<file path="src/rtl/spi_cmd_sm_if.sv">
// -----------------------------------------------------------------------------
// spi_cmd_sm_if
// Command/status bundle between the SPI front end and the command state
// machine.
//   slave  modport (state machine side):
//     in  : cmd, cmd_valid, done, fifo_pk_sz, abort
//     out : rd_select, wr_select, fifo_select, busy, word_cnt,
//           pk_done, cmd_err, timeout_err
//   master modport (front end side): same signals, opposite directions.
// -----------------------------------------------------------------------------
interface spi_cmd_sm_if #(
   parameter int CMD_W = 4,
   parameter int CNT_W = 8
);
   logic [CMD_W-1:0] cmd;
   logic             cmd_valid;
   logic             done;
   logic [CNT_W-1:0] fifo_pk_sz;
   logic             abort;
   logic             rd_select;
   logic             wr_select;
   logic             fifo_select;
   logic             busy;
   logic [CNT_W-1:0] word_cnt;
   logic             pk_done;
   logic             cmd_err;
   logic             timeout_err;

   modport slave (
      input  cmd, cmd_valid, done, fifo_pk_sz, abort,
      output rd_select, wr_select, fifo_select, busy, word_cnt,
             pk_done, cmd_err, timeout_err
   );

   modport master (
      output cmd, cmd_valid, done, fifo_pk_sz, abort,
      input  rd_select, wr_select, fifo_select, busy, word_cnt,
             pk_done, cmd_err, timeout_err
   );
endinterface

</file>
<file path="src/rtl/spi_cmd_sm.sv">
// -----------------------------------------------------------------------------
// spi_cmd_sm
// Decodes a strobed SPI command, steers the shared shift register to the
// register-read, register-write or FIFO-dump datapath and counts FIFO words
// for packet transfers.
// Ports:
//   clk  : system clock
//   rst  : asynchronous active-high reset
//   bus  : spi_cmd_sm_if.slave (command inputs, selects and status outputs)
// Build option:
//   SPI_CMD_TIMEOUT_EN - when defined, a watchdog returns the block to IDLE
//   after TIMEOUT_CYC cycles in a busy state without a done.
// All outputs are registered; selects/busy decode the next state so they
// switch on the same edge as the state register.
// -----------------------------------------------------------------------------
module spi_cmd_sm #(
   parameter int CMD_W       = 4,
   parameter int CNT_W       = 8,
   parameter int OP_FIFO     = 1,
   parameter int OP_RD       = 2,
   parameter int OP_WR       = 3,
   parameter int TIMEOUT_CYC = 4096
) (
   input  logic         clk,
   input  logic         rst,
   spi_cmd_sm_if.slave  bus
);

   typedef enum logic [3:0] {
      S_IDLE = 4'b0001,
      S_FIFO = 4'b0010,
      S_RD   = 4'b0100,
      S_WR   = 4'b1000
   } state_t;

   state_t           state_q, state_d;
   logic [CNT_W-1:0] cnt_q, cnt_d;
   logic             rd_sel_q, wr_sel_q, fifo_sel_q, busy_q;
   logic             pk_done_q, pk_done_d;
   logic             cmd_err_q, cmd_err_d;
   logic             expire;

   // The watchdog needs at least one non-zero count; smaller values leave
   // this marker block in the elaborated hierarchy as a visible flag.
   if (TIMEOUT_CYC < 2) begin : g_timeout_cyc_too_small
   end

`ifdef SPI_CMD_TIMEOUT_EN
   localparam int WD_W = $clog2(TIMEOUT_CYC);

   logic [WD_W-1:0] wd_q, wd_d;
   logic            tmo_q, tmo_d;

   // done has already been excluded from expiry: a done on the last cycle wins.
   assign expire = (state_q != S_IDLE) && !bus.done &&
                   (wd_q == WD_W'(TIMEOUT_CYC - 1));
`else
   assign expire = 1'b0;
`endif

   always_comb begin
      state_d   = state_q;
      cnt_d     = cnt_q;
      pk_done_d = 1'b0;
      cmd_err_d = 1'b0;
      case (state_q)
         S_IDLE: begin
            // abort is meaningless here; a coincident command is handled normally
            if (bus.cmd_valid) begin
               if (bus.cmd == CMD_W'(OP_RD)) begin
                  state_d = S_RD;
               end else if (bus.cmd == CMD_W'(OP_WR)) begin
                  state_d = S_WR;
               end else if (bus.cmd == CMD_W'(OP_FIFO)) begin
                  if (bus.fifo_pk_sz != '0) begin
                     state_d = S_FIFO;
                     cnt_d   = bus.fifo_pk_sz;
                  end else begin
                     pk_done_d = 1'b1;   // empty packet completes at once
                  end
               end else begin
                  cmd_err_d = 1'b1;
               end
            end
         end
         default: begin
            // Any strobe while busy (including on the done cycle) is rejected.
            cmd_err_d = bus.cmd_valid;
            if (bus.abort) begin
               state_d = S_IDLE;
               cnt_d   = '0;
            end else if (bus.done) begin
               if (state_q == S_FIFO) begin
                  if (cnt_q > CNT_W'(1)) begin
                     cnt_d = cnt_q - CNT_W'(1);
                  end else begin
                     cnt_d     = '0;
                     state_d   = S_IDLE;
                     pk_done_d = 1'b1;
                  end
               end else begin
                  state_d = S_IDLE;
               end
            end else if (expire) begin
               state_d = S_IDLE;
               cnt_d   = '0;
            end
         end
      endcase
   end

`ifdef SPI_CMD_TIMEOUT_EN
   always_comb begin
      tmo_d = expire && !bus.abort;
      if (state_q == S_IDLE || state_d == S_IDLE || bus.done) begin
         wd_d = '0;
      end else begin
         wd_d = wd_q + WD_W'(1);
      end
   end

   always_ff @(posedge clk or posedge rst) begin
      if (rst) begin
         wd_q  <= '0;
         tmo_q <= 1'b0;
      end else begin
         wd_q  <= wd_d;
         tmo_q <= tmo_d;
      end
   end

   assign bus.timeout_err = tmo_q;
`else
   assign bus.timeout_err = 1'b0;
`endif

   always_ff @(posedge clk or posedge rst) begin
      if (rst) begin
         state_q    <= S_IDLE;
         cnt_q      <= '0;
         rd_sel_q   <= 1'b0;
         wr_sel_q   <= 1'b0;
         fifo_sel_q <= 1'b0;
         busy_q     <= 1'b0;
         pk_done_q  <= 1'b0;
         cmd_err_q  <= 1'b0;
      end else begin
         state_q    <= state_d;
         cnt_q      <= cnt_d;
         rd_sel_q   <= (state_d == S_RD);
         wr_sel_q   <= (state_d == S_WR);
         fifo_sel_q <= (state_d == S_FIFO);
         busy_q     <= (state_d != S_IDLE);
         pk_done_q  <= pk_done_d;
         cmd_err_q  <= cmd_err_d;
      end
   end

   assign bus.rd_select   = rd_sel_q;
   assign bus.wr_select   = wr_sel_q;
   assign bus.fifo_select = fifo_sel_q;
   assign bus.busy        = busy_q;
   assign bus.word_cnt    = cnt_q;
   assign bus.pk_done     = pk_done_q;
   assign bus.cmd_err     = cmd_err_q;

endmodule
</file>
<file path="src/flat_wrapper.sv">
// flat-port wrapper written by rule: the top's interface ports become plain ports
module spi_cmd_sm_flat 
#(
   parameter int CMD_W       = 4,
   parameter int CNT_W       = 8,
   parameter int OP_FIFO     = 1,
   parameter int OP_RD       = 2,
   parameter int OP_WR       = 3,
   parameter int TIMEOUT_CYC = 4096
)
  (clk, rst, bus_cmd, bus_cmd_valid, bus_done, bus_fifo_pk_sz, bus_abort, bus_rd_select, bus_wr_select, bus_fifo_select, bus_busy, bus_word_cnt, bus_pk_done, bus_cmd_err, bus_timeout_err);
  spi_cmd_sm_if #(.CMD_W(CMD_W), .CNT_W(CNT_W)) bus_i ();
  input  logic clk;
  input  logic rst;
  input wire logic [$bits(bus_i.cmd)-1:0] bus_cmd;
  input wire logic [$bits(bus_i.cmd_valid)-1:0] bus_cmd_valid;
  input wire logic [$bits(bus_i.done)-1:0] bus_done;
  input wire logic [$bits(bus_i.fifo_pk_sz)-1:0] bus_fifo_pk_sz;
  input wire logic [$bits(bus_i.abort)-1:0] bus_abort;
  output wire logic [$bits(bus_i.rd_select)-1:0] bus_rd_select;
  output wire logic [$bits(bus_i.wr_select)-1:0] bus_wr_select;
  output wire logic [$bits(bus_i.fifo_select)-1:0] bus_fifo_select;
  output wire logic [$bits(bus_i.busy)-1:0] bus_busy;
  output wire logic [$bits(bus_i.word_cnt)-1:0] bus_word_cnt;
  output wire logic [$bits(bus_i.pk_done)-1:0] bus_pk_done;
  output wire logic [$bits(bus_i.cmd_err)-1:0] bus_cmd_err;
  output wire logic [$bits(bus_i.timeout_err)-1:0] bus_timeout_err;
  assign bus_i.cmd = bus_cmd;
  assign bus_i.cmd_valid = bus_cmd_valid;
  assign bus_i.done = bus_done;
  assign bus_i.fifo_pk_sz = bus_fifo_pk_sz;
  assign bus_i.abort = bus_abort;
  assign bus_rd_select = bus_i.rd_select;
  assign bus_wr_select = bus_i.wr_select;
  assign bus_fifo_select = bus_i.fifo_select;
  assign bus_busy = bus_i.busy;
  assign bus_word_cnt = bus_i.word_cnt;
  assign bus_pk_done = bus_i.pk_done;
  assign bus_cmd_err = bus_i.cmd_err;
  assign bus_timeout_err = bus_i.timeout_err;
  spi_cmd_sm #(.CMD_W(CMD_W), .CNT_W(CNT_W), .OP_FIFO(OP_FIFO), .OP_RD(OP_RD), .OP_WR(OP_WR), .TIMEOUT_CYC(TIMEOUT_CYC)) u_core (.clk(clk), .rst(rst), .bus(bus_i));
endmodule
</file>
<file path="config.mk">
export PLATFORM = ihp-sg13g2
export DESIGN_NAME = spi_cmd_sm_flat
export DESIGN_NICKNAME = d
export VERILOG_FILES = /design/src/rtl/spi_cmd_sm_if.sv /design/src/rtl/spi_cmd_sm.sv /design/src/flat_wrapper.sv
export SDC_FILE = /design/constraint.sdc
export NUM_CORES = 1
export LEC_CHECK = 0
export BUFFER_PORTS_ARGS = -buffer_cell sg13g2_buf_2
export CAP_MARGIN = 20
export CORE_MARGIN = 35
export CORE_UTILIZATION = 50
export CTS_CLUSTER_DIAMETER = 120
export CTS_CLUSTER_SIZE = 6
export DETAILED_ROUTE_END_ITERATION = 8
export GPL_ROUTABILITY_DRIVEN = 0
export PLACE_DENSITY = 0.77
export SYNTH_ARGS = -nofsm -noshare
export SYNTH_HDL_FRONTEND = slang
export SYNTH_SLANG_ARGS = --single-unit
</file>
<file path="constraint.sdc">
create_clock -name clk -period 1.9 [get_ports clk]
set_input_delay 0.095 -clock clk [delete_from_list [all_inputs] [get_ports clk]]
set_output_delay 0.095 -clock clk [all_outputs]
set_load 0.005 [all_outputs]
</file>
<file path="ihp-sg13g2_excerpts/config.mk">
# From ihp-sg13g2/config.mk (excerpt)
# A value set with ?= is a default, which the design's own settings replace.
export DONT_USE_CELLS += \
sg13g2_lgcp_1 \
sg13g2_sighold \
sg13g2_slgcp_1 \
sg13g2_dfrbp_2
export MIN_ROUTING_LAYER    ?= Metal2
export MAX_ROUTING_LAYER    ?= Metal5
</file>
<file path="ihp-sg13g2_excerpts/tech.lef">
# From ihp-sg13g2/lef/sg13g2_tech.lef (excerpt)
LAYER Metal2
  TYPE ROUTING ;
  DIRECTION VERTICAL ;
  PITCH 0.48 ;
  WIDTH 0.20 ;
END Metal2
LAYER Metal3
  TYPE ROUTING ;
  DIRECTION HORIZONTAL ;
  PITCH 0.42 ;
  WIDTH 0.20 ;
END Metal3
LAYER Metal4
  TYPE ROUTING ;
  DIRECTION VERTICAL ;
  PITCH 0.48 ;
  WIDTH 0.20 ;
END Metal4
LAYER Metal5
  TYPE ROUTING ;
  DIRECTION HORIZONTAL ;
  PITCH 0.42 ;
  WIDTH 0.20 ;
END Metal5
# From ihp-sg13g2/lef/sg13g2_stdcell.lef (excerpt)
SITE CoreSite
  CLASS CORE ;
  SIZE 0.48 BY 3.78 ;
END CoreSite
</file>
<file path="ihp-sg13g2_excerpts/setRC.tcl">
# From ihp-sg13g2/setRC.tcl (excerpt)
# Resistance in kohm and capacitance in pF, per um of wire. Final timing uses extracted values instead.
set_layer_rc -layer Metal2 -resistance 2.53519E-03 -capacitance 1.69121E-04
set_layer_rc -layer Metal3 -resistance 1.54329E-03 -capacitance 1.82832E-04
set_layer_rc -layer Metal4 -resistance 6.31424E-04 -capacitance 1.66454E-04
set_layer_rc -layer Metal5 -resistance 6.84051E-04 -capacitance 8.57431E-05
set_wire_rc -signal -resistance 2.07259E-03 -capacitance 1.73072E-04
set_wire_rc -clock -resistance 2.48603E-03 -capacitance 1.44812E-04
</file>
<file path="ihp-sg13g2_excerpts/cells.lib">
/* Parts of the Liberty data used for synthesis and timing (excerpt, values as in the source).
   Cells: for some kinds of gate, the type with the most instances after synthesis of run 1. It also
   covers part of the worst setup path after synthesis of run 1. Delay tables are given for some
   arcs of that path, cut to the rows and columns near its slews and loads. Of an arc's conditions,
   only those that set its delay on the path are kept. Everything else is left out. */
/* ihp-sg13g2/lib/sg13g2_stdcell_typ_1p20V_25C.lib */
library (sg13g2_stdcell_typ_1p20V_25C) {
  delay_model : table_lookup;
  capacitive_load_unit (1,pf);
  leakage_power_unit : "1pW";
  time_unit : "1ns";
  voltage_unit : "1V";
  nom_temperature : 25;
  nom_voltage : 1.2;
  operating_conditions (sg13g2_stdcell_typ_1p20V_25C) {
    process : 1;
    temperature : 25;
    voltage : 1.2;
  }
  lu_table_template (TIMING_DELAY_7x7ds1) {
    variable_1 : input_net_transition;
    variable_2 : total_output_net_capacitance;
  }
  cell (sg13g2_a21oi_2) {
    area : 14.5152;
    pin (Y) {
      direction : "output";
      function : "!((A1*A2)+B1)";
      timing () {
        related_pin : "B1";
        timing_sense : negative_unate;
        timing_type : combinational;
        when : "(A1 * !A2)";
        cell_fall (TIMING_DELAY_7x7ds1) {
          index_1 ("0.0186, 0.0966");
          index_2 ("0.001, 0.0468, 0.078");
          values ( \
            "0.0200406, 0.0739098, 0.108519", \
            "0.0394624, 0.119988, 0.157618" \
          );
        }
      }
    }
    pin (A1) {
      direction : "input";
      capacitance : 0.00581304;
    }
    pin (A2) {
      direction : "input";
      capacitance : 0.00608028;
    }
    pin (B1) {
      direction : "input";
      capacitance : 0.00564011;
    }
  }
  cell (sg13g2_and4_1) {
    area : 14.5152;
    pin (X) {
      direction : "output";
      function : "(A*B*C*D)";
      timing () {
        related_pin : "D";
        timing_sense : positive_unate;
        timing_type : combinational;
        cell_fall (TIMING_DELAY_7x7ds1) {
          index_1 ("0.0186, 0.0966");
          index_2 ("0.001, 0.0234");
          values ( \
            "0.0755129, 0.13527", \
            "0.115428, 0.175677" \
          );
        }
      }
    }
    pin (A) {
      direction : "input";
      capacitance : 0.00236977;
    }
    pin (B) {
      direction : "input";
      capacitance : 0.00249579;
    }
    pin (C) {
      direction : "input";
      capacitance : 0.00249119;
    }
    pin (D) {
      direction : "input";
      capacitance : 0.00249915;
    }
  }
  cell (sg13g2_buf_4) {
    area : 14.5152;
    pin (X) {
      direction : "output";
      function : "A";
      timing () {
        related_pin : "A";
        timing_sense : positive_unate;
        timing_type : combinational;
        cell_fall (TIMING_DELAY_7x7ds1) {
          index_1 ("0.0186, 0.0966");
          index_2 ("0.001, 0.0936");
          values ( \
            "0.0624446, 0.126646", \
            "0.0998451, 0.165055" \
          );
        }
      }
    }
    pin (A) {
      direction : "input";
      capacitance : 0.00370215;
    }
  }
  cell (sg13g2_dfrbpq_1) {
    area : 48.9888;
    cell_leakage_power : 510.516;
    pin (Q) {
      direction : "output";
      function : "IQ";
      timing () {
        related_pin : "CLK";
        timing_sense : non_unate;
        timing_type : rising_edge;
        cell_fall (TIMING_DELAY_7x7ds1) {
          index_1 ("0.0186, 0.0966, 0.174");
          index_2 ("0.001, 0.0234, 0.039");
          values ( \
            "0.154285, 0.209118, 0.243731", \
            "0.191894, 0.246853, 0.281603", \
            "0.217177, 0.272107, 0.306819" \
          );
        }
      }
    }
    pin (CLK) {
      direction : "input";
      capacitance : 0.00276968;
    }
    pin (D) {
      direction : "input";
      capacitance : 0.00141962;
    }
    pin (RESET_B) {
      direction : "input";
      capacitance : 0.00508666;
    }
    ff (IQ,IQN) {
      clear : "RESET_B'";
      clocked_on : "CLK";
      next_state : "D";
    }
  }
  cell (sg13g2_nand2_1) {
    area : 7.2576;
    cell_leakage_power : 81.2456;
    pin (Y) {
      direction : "output";
      function : "!(A*B)";
    }
    pin (A) {
      direction : "input";
      capacitance : 0.00288593;
    }
    pin (B) {
      direction : "input";
      capacitance : 0.00297812;
    }
  }
  cell (sg13g2_nor2b_1) {
    area : 9.072;
    pin (Y) {
      direction : "output";
      function : "!(A+!B_N)";
      timing () {
        related_pin : "B_N";
        timing_sense : positive_unate;
        timing_type : combinational;
        cell_rise (TIMING_DELAY_7x7ds1) {
          index_1 ("0.174, 0.3294");
          index_2 ("0.001, 0.0234, 0.039");
          values ( \
            "0.126989, 0.258726, 0.348764", \
            "0.15766, 0.290193, 0.380441" \
          );
        }
      }
    }
    pin (A) {
      direction : "input";
      capacitance : 0.00292348;
    }
    pin (B_N) {
      direction : "input";
      capacitance : 0.00226593;
    }
  }
  cell (sg13g2_nor3_1) {
    area : 9.072;
    cell_leakage_power : 95.0841;
    pin (Y) {
      direction : "output";
      function : "!(A+B+C)";
    }
    pin (A) {
      direction : "input";
      capacitance : 0.00301098;
    }
    pin (B) {
      direction : "input";
      capacitance : 0.00302226;
    }
    pin (C) {
      direction : "input";
      capacitance : 0.00289876;
    }
  }
  cell (sg13g2_nor4_2) {
    area : 21.7728;
    pin (Y) {
      direction : "output";
      function : "!(A+B+C+D)";
      timing () {
        related_pin : "C";
        timing_sense : negative_unate;
        timing_type : combinational;
        cell_rise (TIMING_DELAY_7x7ds1) {
          index_1 ("0.0186, 0.0966");
          index_2 ("0.001, 0.0468");
          values ( \
            "0.0914896, 0.366506", \
            "0.115165, 0.392629" \
          );
        }
      }
    }
    pin (A) {
      direction : "input";
      capacitance : 0.00575888;
    }
    pin (B) {
      direction : "input";
      capacitance : 0.00571716;
    }
    pin (C) {
      direction : "input";
      capacitance : 0.00567206;
    }
    pin (D) {
      direction : "input";
      capacitance : 0.00553397;
    }
  }
  cell (sg13g2_o21ai_1) {
    area : 9.072;
    cell_leakage_power : 126.64;
    pin (Y) {
      direction : "output";
      function : "!((A1+A2)*B1)";
    }
    pin (A1) {
      direction : "input";
      capacitance : 0.00337155;
    }
    pin (A2) {
      direction : "input";
      capacitance : 0.0033406;
    }
    pin (B1) {
      direction : "input";
      capacitance : 0.00320963;
    }
  }
  cell (sg13g2_or4_1) {
    area : 14.5152;
    pin (X) {
      direction : "output";
      function : "(A+B+C+D)";
      timing () {
        related_pin : "A";
        timing_sense : positive_unate;
        timing_type : combinational;
        cell_fall (TIMING_DELAY_7x7ds1) {
          index_1 ("0.0186, 0.0966");
          index_2 ("0.001, 0.0234, 0.039");
          values ( \
            "0.186325, 0.273292, 0.314355", \
            "0.21251, 0.299456, 0.341238" \
          );
        }
      }
    }
    pin (A) {
      direction : "input";
      capacitance : 0.00258785;
    }
    pin (B) {
      direction : "input";
      capacitance : 0.00249715;
    }
    pin (C) {
      direction : "input";
      capacitance : 0.00246439;
    }
    pin (D) {
      direction : "input";
      capacitance : 0.00238229;
    }
  }
}
</file>
; Use of the excerpt's cells after synthesis of run 1
[synth_cells_by_type]
columns = cell, count, total_area_um2
row1 = dfrbpq_1, 18, 881.8
row2 = o21ai_1, 11, 99.8
row3 = nand2_1, 9, 65.3
row4 = nor3_1, 8, 72.6
row5 = nor4_2, 3, 65.3
row6 = a21oi_2, 2, 29.0
row7 = nor2b_1, 2, 18.1
row8 = and4_1, 1, 14.5
row9 = buf_4, 1, 14.5
row10 = or4_1, 1, 14.5
row11 = other types (21), 69, 702.0
row12 = all cells, 125, 1977.5

; Slew, load and delay along the worst setup path after synthesis of run 1
; Ideal clock, no wire load.
[synth_path_start]
path_kind = register -> register
launch_clk_at_ns = 0.0000
[synth_arcs]
columns = cell, pins, edge_in_out, input_slew_ns, fanout, load_pF, arc_delay_ns, out_arrival_ns
row1 = dfrbpq_1, CLK to Q, rise to fall, 0.0000, 5, 0.0170, 0.1845, 0.1845
row2 = or4_1, A to X, fall to fall, 0.0604, 1, 0.0036, 0.2102, 0.3947
row3 = buf_4, A to X, fall to fall, 0.0439, 6, 0.0246, 0.0910, 0.4857
row4 = nor4_2, C to Y, fall to rise, 0.0343, 5, 0.0138, 0.1732, 0.6589
row5 = nor2b_1, B_N to Y, rise to rise, 0.1767, 1, 0.0058, 0.1556, 0.8146
row6 = a21oi_2, B1 to Y, rise to fall, 0.0678, 3, 0.0110, 0.0478, 0.8624
row7 = and4_1, D to X, fall to fall, 0.0607, 1, 0.0014, 0.0982, 0.9606
[synth_capture]
arrival_ns = 0.9606
required_ns = 1.7821
slack_ns = 0.8215

==> results.cfg, run 1 <==
[cts]
root_buffer = buf_2
cts_max_level = 2
post_cts_resized = 0
clock_latency_ps = 180
cts_setup_buffers = 0
hold_buffers = 0
cts_tree = done
cts.sinks = 18
clk_pin_slew_ps = 60
cts_buffers = 5
clk_path_buf_depth = 2

[logic_synthesis]
yosys-top-cells-count = dfrbpq_1 (18), o21ai_1 (11), nand2_1 (9)
synth_comb_area_leader = simple AND/OR/NAND/NOR gates
netlist_area_mm2 = 0.00198
syn_area_per_cell_um2 = 15.8
synthMuxAreaShare_pct = 1.84
syn_nets = 142
synth_ff_type = dfrbpq_1
synth_compound_area_share_pct = 19.4
synthTopCellsByArea = dfrbpq_1 (45%), o21ai_1 (5.0%), nor3_1 (3.7%)
synth-seq-cells = 18
synthCells = 125
synth-xor-area-share_pct = 0
yosysMostFrequentCell = dfrbpq_1
yosys.area_share.simple_pct = 29.9
synth.distinct_cells = 31
synth_top_area_share_pct = 44.6
yosysSeqAreaShare_pct = 44.6
synth_largest_area_cell = dfrbpq_1
yosysWarnings = 1

[grt]
grt_pass1_vias = 1087
grt_max_degree = 9
overflow = 0
antenna_found_initial = 0
grt_pass1_wl_mm = 7.22
grt_use_total_pct = 3.71

[sta]
rsz0062_at_grt = no
max_freq_mhz = 683
holdWs_ps = 76.1
finalCritPeriodShare_pct = 77.0
clock_skew_ps = 6.96
hold_violations = 0
min_period_ps = 1460
slew_headroom_pct = 72.6
final.setup.tns_ps = 0
worst_pin_slew_ps = 687
slew_viol_final = 0
finalSetupViolations = 0
drv_fanout = 0

[final_layout]
multi_input_area_mm2 = 0.00101
register_area_um2 = 882
drive_above_1_share_pct = 26.4
n_antenna_cell = 0
syn_to_final_growth_pct = 16.5
nNetsFinal = 180
n_fill_cell = 195

[critical_path]
r2r-start = u_core.state_q[1]$_DFF_PP0_
critPathSlowestCell = nor4_1
cp_common_cell = a221oi_1
critical_path_class = reg -> reg
crit_arrival_ps = 1510
critPathBufInv = 1
crit_chain = nor4_1 -> buf_1 -> a221oi_1 -> a221oi_1
endpoint_kind = flip-flop
cpLargestDelayFamily = simple AND/OR/NAND/NOR gates
crit_start = u_core.state_q[1]$_DFF_PP0_
crit_path_max_fanout = 8
startpoint_type = flip-flop
max_stage_delay_ps = 580
worstPathRequired_ps = 1940

[placement]
dpl.hpwl_mm = 4.03
port_buffers = 30

[run_status]
status = completed

[die]
rows = 15
start_util_pct = 55.9
well_tap_count = 0
dieArea_mm2 = 0.0177
fp.coreArea_mm2 = 0.00354
die_y_um = 133
pin_count = 32
die-width_um = 133

[min_path]
min_path_type = in -> reg
hp-start = bus_cmd_valid

[run]
maxCapViolCount = 0

[route]
vias = 1104
drc = 0
drt_pass1_iterations = 4
routed_via_density = 6.77
drtIter0Drc = 113
ant_nets = 0
wl_mm = 4.91
avgRoutedWirePerCell_um = 30.1

[power]
ir_drop_mv = 4.44
power_density_mw_per_mm2 = 456
leakagePower_nw = 85.4
-- cell type report --
class	count	area share (%)
inverters	6	1.42
clock buffers	5	1.97
multi-input cells	95	43.9
repair buffers	36	13.7
clock inverters	2	0.472
tie cells	1	0.315
flip-flops and latches	18	38.3
-- layout by cell type, fill, tap and decap left out, types with 4 or more instances in the layout --
cell	instances
inv_1	8
a221oi_1	4
a21o_1	5
nor2_1	6
nand3_1	5
nor4_1	6
buf_1	6
buf_2	35
nand2_1	9
a21oi_1	7
dfrbpq_1	18
nor3_1	8
a22oi_1	5
o21ai_1	11
or3_1	5
-- kinds of logic after synthesis --
kind of cell,after synthesis
AO/OA/AOI/OAI,35
buffers and inverters,11
flip-flops,18
multiplexers,2
other,1
AND/OR/NAND/NOR,58
-- layer usage --
metal / vias to the layer above / wire, µm / part of all wire [%] / global-route usage (%)
Metal4: 0 / 278 / 5.7 / 0
Metal2: 501 / 2380 / 48 / 8.77
Metal3: 53 / 2250 / 46 / 6.32
Metal1: 550 / - / - / -
Metal5: - / 0 / 0 / 0
-- registers in the layout, indices dropped and copies added, names as in the netlist --
register / flops
u_core.bus.rd_select: 1
u_core.bus.fifo_select: 1
u_core.bus.busy: 1
u_core.bus.pk_done: 1
u_core.bus.word_cnt: 8
u_core.bus.cmd_err: 1
u_core.bus.wr_select: 1
u_core.state_q: 4
-- worst paths after layout --
kind	slack [ps]	depth (start not counted)	end
min in group asynchronous	210	2	u_core.bus.cmd_err$_DFF_PP0_
worst min register to register	350	2	u_core.bus.word_cnt[5]$_DFFE_PP0P_
worst min-delay path	80	2	u_core.bus.cmd_err$_DFF_PP0_
max in group asynchronous	1380	3	u_core.bus.word_cnt[5]$_DFFE_PP0P_
worst max-delay path	440	4	u_core.bus.word_cnt[3]$_DFFE_PP0P_
worst max register to register	440	4	u_core.bus.word_cnt[3]$_DFFE_PP0P_
-- where the power goes --
| part | total [mW] | switching (mW) | internal [mW] |
|---|---|---|---|
| registers | 0.661 | 0.0615 | 0.600 |
| clock network | 0.137 | 0.0815 | 0.0554 |
| logic | 0.252 | 0.139 | 0.113 |
| total | 1.05 | 0.282 | 0.768 |
-- metrics by stage --
stage          instance area (µm²)  setup WS [ps]  instances  util, %  power, mW
2_1_floorplan                 1980            822        125        -      0.799
3_3_place_gp                  2250            569        156     63.5      0.911
3_5_place_dp                  2250            488        156     63.5      0.919
4_1_cts                       2300            473        163     65.1       1.06
5_1_grt                       2300            377        163     65.1       1.10
6_report                      2300            437        163     65.1       1.05
No activity file was read; power rests on OpenSTA's default activity.
==> run 2: changes to the inputs <==
clock period = 1.5 ns   (was 1.9 ns; I/O delays follow)
==> run 2 against run 1 <==
Effect of this change: hold slack got worse by 41 ps; via count increased by 3.3%; clock-buffer cell count unchanged; critical path type unchanged.
==> results.cfg, run 2 (synthesis results as in run 1) <==
[run_status]
status = completed

[power]
comb_power_share_pct = 24.2
power_density_mw_per_mm2 = 578
ir_drop_mv = 3.98
switching_share_pct = 26.8
power.net_switching_mw = 0.359
p_int_mw = 0.978
leakagePower_nw = 86.3
pwr-share-clk_pct = 13.4
pwr-share-seq_pct = 62.4

[sta]
max_freq_mhz = 792
drv_fanout = 0
min_period_ps = 1260
final.setup.tns_ps = 0
slew_headroom_pct = 84.8
finalSetupViolations = 0
fin_ws_ps = 238
rsz0062_at_grt = no
slew_viol_final = 0
finalCritPeriodShare_pct = 84.2
holdWs_ps = 35.0
clock_skew_ps = 9.97
worst_pin_slew_ps = 381
hold_violations = 0

[cts]
cts.sinks = 18
root_buffer = buf_2
cts_setup_buffers = 0
cts_max_level = 2
clk_pin_slew_ps = 60
cts_tree = done
clock_latency_ps = 200
hold_buffers = 0
cts_buffers = 5
clk_path_buf_depth = 2
post_cts_resized = 0

[grt]
overflow = 0
grt_pass1_vias = 1085
metal2_usage_pct = 8.82
grt_pass1_wl_mm = 7.16
grt_util_metal3_pct = 6.44
globalRoute.busiestLayer = Metal2
grt_max_degree = 9
grt_use_total_pct = 3.76
grtUsagemetal4_pct = 0
antenna_found_initial = 0

[die]
pin_count = 32
fp.coreArea_mm2 = 0.00354
rows = 15
dieArea_mm2 = 0.0177
die-width_um = 133
well_tap_count = 0
start_util_pct = 55.9
die_y_um = 133

[final_layout]
register_area_um2 = 882
n_fill_cell = 188
final_cell_mix = buf_2 (36), dfrbpq_1 (18), o21ai_1 (11)
n_antenna_cell = 0
nNetsFinal = 181
drive_above_1_share_pct = 26.8
syn_to_final_growth_pct = 17.0
multi_input_area_mm2 = 0.00101
stdcell_count = 164
layout_commonest_cell = buf_2
fin_util_pct = 65.4
largest_reg_flops = 8

[route]
routed_via_density = 6.95
ant_nets = 0
drt_pass1_iterations = 4
drtIter0Drc = 91
avgRoutedWirePerCell_um = 29.5
drc = 0
wl_mm = 4.84
vias = 1140

[run]
maxCapViolCount = 0

[critical_path]
endpoint_kind = flip-flop
rr_endpoint = u_core.bus.wr_select$_DFF_PP0_
max_stage_delay_ps = 330
crit_path_max_fanout = 6
worstPathRequired_ps = 1600
crit_chain = or4_1 -> nor4_2 -> nor2b_1 -> a21oi_2 -> and4_1
r2r-start = u_core.state_q[2]$_DFF_PP0_
critPathSlowestCell = or4_1
ff2ff_setup_slack_ps = 240
reg2regPathDepth = 5
crit_arrival_ps = 1360
startpoint_type = flip-flop
critical_path_class = reg -> reg

[placement]
pre_cts_ws_ps = 259
dpl.hpwl_mm = 3.91
port_buffers = 30
placed_cells = 157

[min_path]
hold_end = u_core.bus.cmd_err$_DFF_PP0_
hp-start = bus_cmd_valid
holdPathStages = 2
min_path_type = in -> reg
run 2: power by group through the flow:
stage                     logic (mW)  clock network, mW  registers, mW
after floorplan                0.185                  0          0.827
after global placement         0.318                  0          0.840
after detailed placement       0.322                  0          0.846
after CTS                      0.325              0.184          0.834
after global routing           0.359              0.199          0.845
final                          0.323              0.179          0.834
run 2: through the flow:
stage / area [µm²] / total power, mW
2_1_floorplan: 1980 / 1.01
3_3_place_gp: 2260 / 1.16
3_5_place_dp: 2260 / 1.17
4_1_cts: 2310 / 1.34
5_1_grt: 2310 / 1.40
6_report: 2310 / 1.34
run 2: how the worst max path moves through the flow:
stage	from	endpoint	slack [ps]	cells past startpoint
2_1_floorplan	u_core.state_q[2]$_DFF_PP0_	u_core.bus.wr_select$_DFF_PP0_	420	6
3_3_place_gp	u_core.state_q[1]$_DFF_PP0_	u_core.bus.wr_select$_DFF_PP0_	280	5
3_5_place_dp	u_core.state_q[2]$_DFF_PP0_	u_core.bus.wr_select$_DFF_PP0_	260	5
4_1_cts	u_core.state_q[2]$_DFF_PP0_	u_core.bus.wr_select$_DFF_PP0_	250	5
5_1_grt	u_core.state_q[1]$_DFF_PP0_	u_core.bus.word_cnt[1]$_DFFE_PP0P_	180	5
6_report	u_core.state_q[2]$_DFF_PP0_	u_core.bus.wr_select$_DFF_PP0_	240	5
run 2: layout make-up:
cell class,count,share of cell area (%)
tie cells,1,0.314
flip-flops and latches,18,38.1
multi-input cells,95,43.7
clock inverters,2,0.471
repair buffers,37,14.0
clock buffers,5,1.96
inverters,6,1.41
run 2: per-layer routing:
layer / up-vias / routed length (µm)
Metal1: 551 / -
Metal5: - / 60
Metal3: 59 / 2200
Metal4: 11 / 305
Metal2: 519 / 2270
run 2: critical path: cells and delay by family, from the launching register on:
family             cells  cell delay, ps
AOI/OAI and AO/OA      1              60
and+or+nand+nor        4             880
DFF                    1             220
==> run 3: changes to the inputs <==
CORE_UTILIZATION = 48   (was 50)
clock period = 1.1 ns   (was 1.5 ns; I/O delays follow)
==> run 3 against run 2 <==
Effect of this change: the run now ends with setup timing unresolved; first-iteration DRC count shrank 4.4%; critical path depth rose by 1; setup slack got worse by 300 ps; critical path type unchanged; critical endpoint is now u_core.bus.word_cnt[1]$_DFFE_PP0P_.
==> results.cfg, run 3 (synthesis results as in run 1) <==
[critical_path]
cpLargestDelayFamily = compound AO/OA/AOI/OAI gates
worstPathRequired_ps = 1190
crit_chain = nor4_2 -> a221oi_1 -> buf_2 -> a22oi_1 -> nor3_2 -> a21o_1
crit_start = u_core.bus.word_cnt[1]$_DFFE_PP0P_
startpoint_type = flip-flop
endpoint_kind = flip-flop
reg2regPathDepth = 6
crit_path_max_fanout = 6
max_stage_delay_ps = 240
ff2ff_setup_slack_ps = -70
critPathBufInv = 1
rr_endpoint = u_core.bus.word_cnt[1]$_DFFE_PP0P_
cp.depth = 6
crit_arrival_ps = 1250
critPathSlowestCell = nor4_2
r2r-start = u_core.bus.word_cnt[1]$_DFFE_PP0P_
critical_path_class = reg -> reg

[route]
routed_via_density = 6.45
drc = 0
wl_mm = 5.74
metal3_length_mm = 2.46
vias = 1354
ant_nets = 0
metal2_length_mm = 2.96
drtIter0Drc = 87
avgRoutedWirePerCell_um = 27.3
wl_metal4_um = 305
drt_pass1_iterations = 4

[sta]
hold_violations = 0
min_period_ps = 1170
max_freq_mhz = 857
slew_headroom_pct = 89.9
finalSetupViolations = 9
finalCritPeriodShare_pct = 106
worst_pin_slew_ps = 253
clock_skew_ps = 11.6
slew_viol_final = 0
drv_fanout = 0
fin_ws_ps = -66.8
rsz0062_at_grt = yes

[final_layout]
register_area_um2 = 889
largest_reg_flops = 8
multi_input_area_mm2 = 0.00108
layout_commonest_cell = buf_2
n_antenna_cell = 0
n_fill_cell = 184
finalInstanceArea_mm2 = 0.00275
final_cell_mix = buf_2 (48), buf_1 (39), dfrbpq_1 (14)
drive_above_1_share_pct = 35.2
syn_to_final_growth_pct = 39.0
nNetsFinal = 227

[grt]
overflow = 0
grt_pass1_vias = 1257
grt_max_degree = 9
grt_use_total_pct = 4.08
grt_pass1_wl_mm = 8.19
antenna_found_initial = 0

[min_path]
hold_end = u_core.bus.cmd_err$_DFF_PP0_
holdPathStages = 2
hp-start = bus_cmd_valid
min_path_type = in -> reg

[die]
fp.coreArea_mm2 = 0.00386
die_y_um = 134
pin_count = 32
well_tap_count = 0
rows = 16
start_util_pct = 51.2
die-width_um = 134
dieArea_mm2 = 0.0180

[cts]
cts_max_level = 2
cts_buffers = 5
root_buffer = buf_2
clock_latency_ps = 190
clk_pin_slew_ps = 60
cts.sinks = 18
cts_tree = done
clk_path_buf_depth = 2

[placement]
dpl.hpwl_mm = 4.41
postPlaceCellArea_mm2 = 0.00245
port_buffers = 30

[power]
total_power_mw = 2.01
power_density_mw_per_mm2 = 730
leakagePower_nw = 86.2
ir_drop_mv = 10.3

[run]
maxCapViolCount = 0

[run_status]
violations = setup timing
status = finished, violations left
-- run 3: cell types whose count changed in the layout (fill, tap and decap cells not counted), sizes merged --
cell,previous run,this run
buf,42,88
-- run 3: how the worst max path moves through the flow --
stage	endpoint	slack, ps
CTS	u_core.bus.word_cnt[3]$_DFFE_PP0P_	-60
global placement	u_core.bus.word_cnt[3]$_DFFE_PP0P_	-20
global route	u_core.bus.word_cnt[3]$_DFFE_PP0P_	-90
floorplan	u_core.bus.wr_select$_DFF_PP0_	20
finish	u_core.bus.word_cnt[1]$_DFFE_PP0P_	-70
detailed placement	u_core.bus.word_cnt[3]$_DFFE_PP0P_	-50
-- run 3: area by class of cell --
type,count,share of cell area [%]
Timing Repair Buffer,83,25.0
Sequential cell,18,32.3
Multi-Input combinational cell,95,39.1
Clock buffer,5,1.65
Inverter,6,1.19
Clock inverter,2,0.396
Tie cell,1,0.264
-- run 3: power by group --
part,switching [mW],internal (mW)
Combinational,0.371,0.307
Clock,0.156,0.0961
Sequential,0.0402,1.03
-- run 3: metrics by stage --
step	setup TNS, ps	instances	util [%]	hold WS [ps]	setup slack (ps)
after global routing	-744	210	71.2	3.77	-94.1
after detailed placement	-229	182	63.5	233	-53.9
after global placement	-27.8	182	63.5	220	-16.1
final	-247	210	71.2	19.9	-66.8
after floorplan	0	125	-	142	21.5
after CTS	-140	198	67.3	13.5	-60.3
-- run 3: repair_timing --
item | in CTS | in global routing
gates resized for setup | 8 | 17
endpoints found under the setup margin | 9 | 16
setup buffers | 10 | 13
hold buffers | 0 | 0
pin swaps | 12 | 9
-- run 3: routing by layer --
metal / GRT usage, % / part of all wire (%)
Metal3: 6.52 / 43
Metal2: 10.2 / 52
Metal5: 0 / 0.23
Metal4: 0 / 5.3
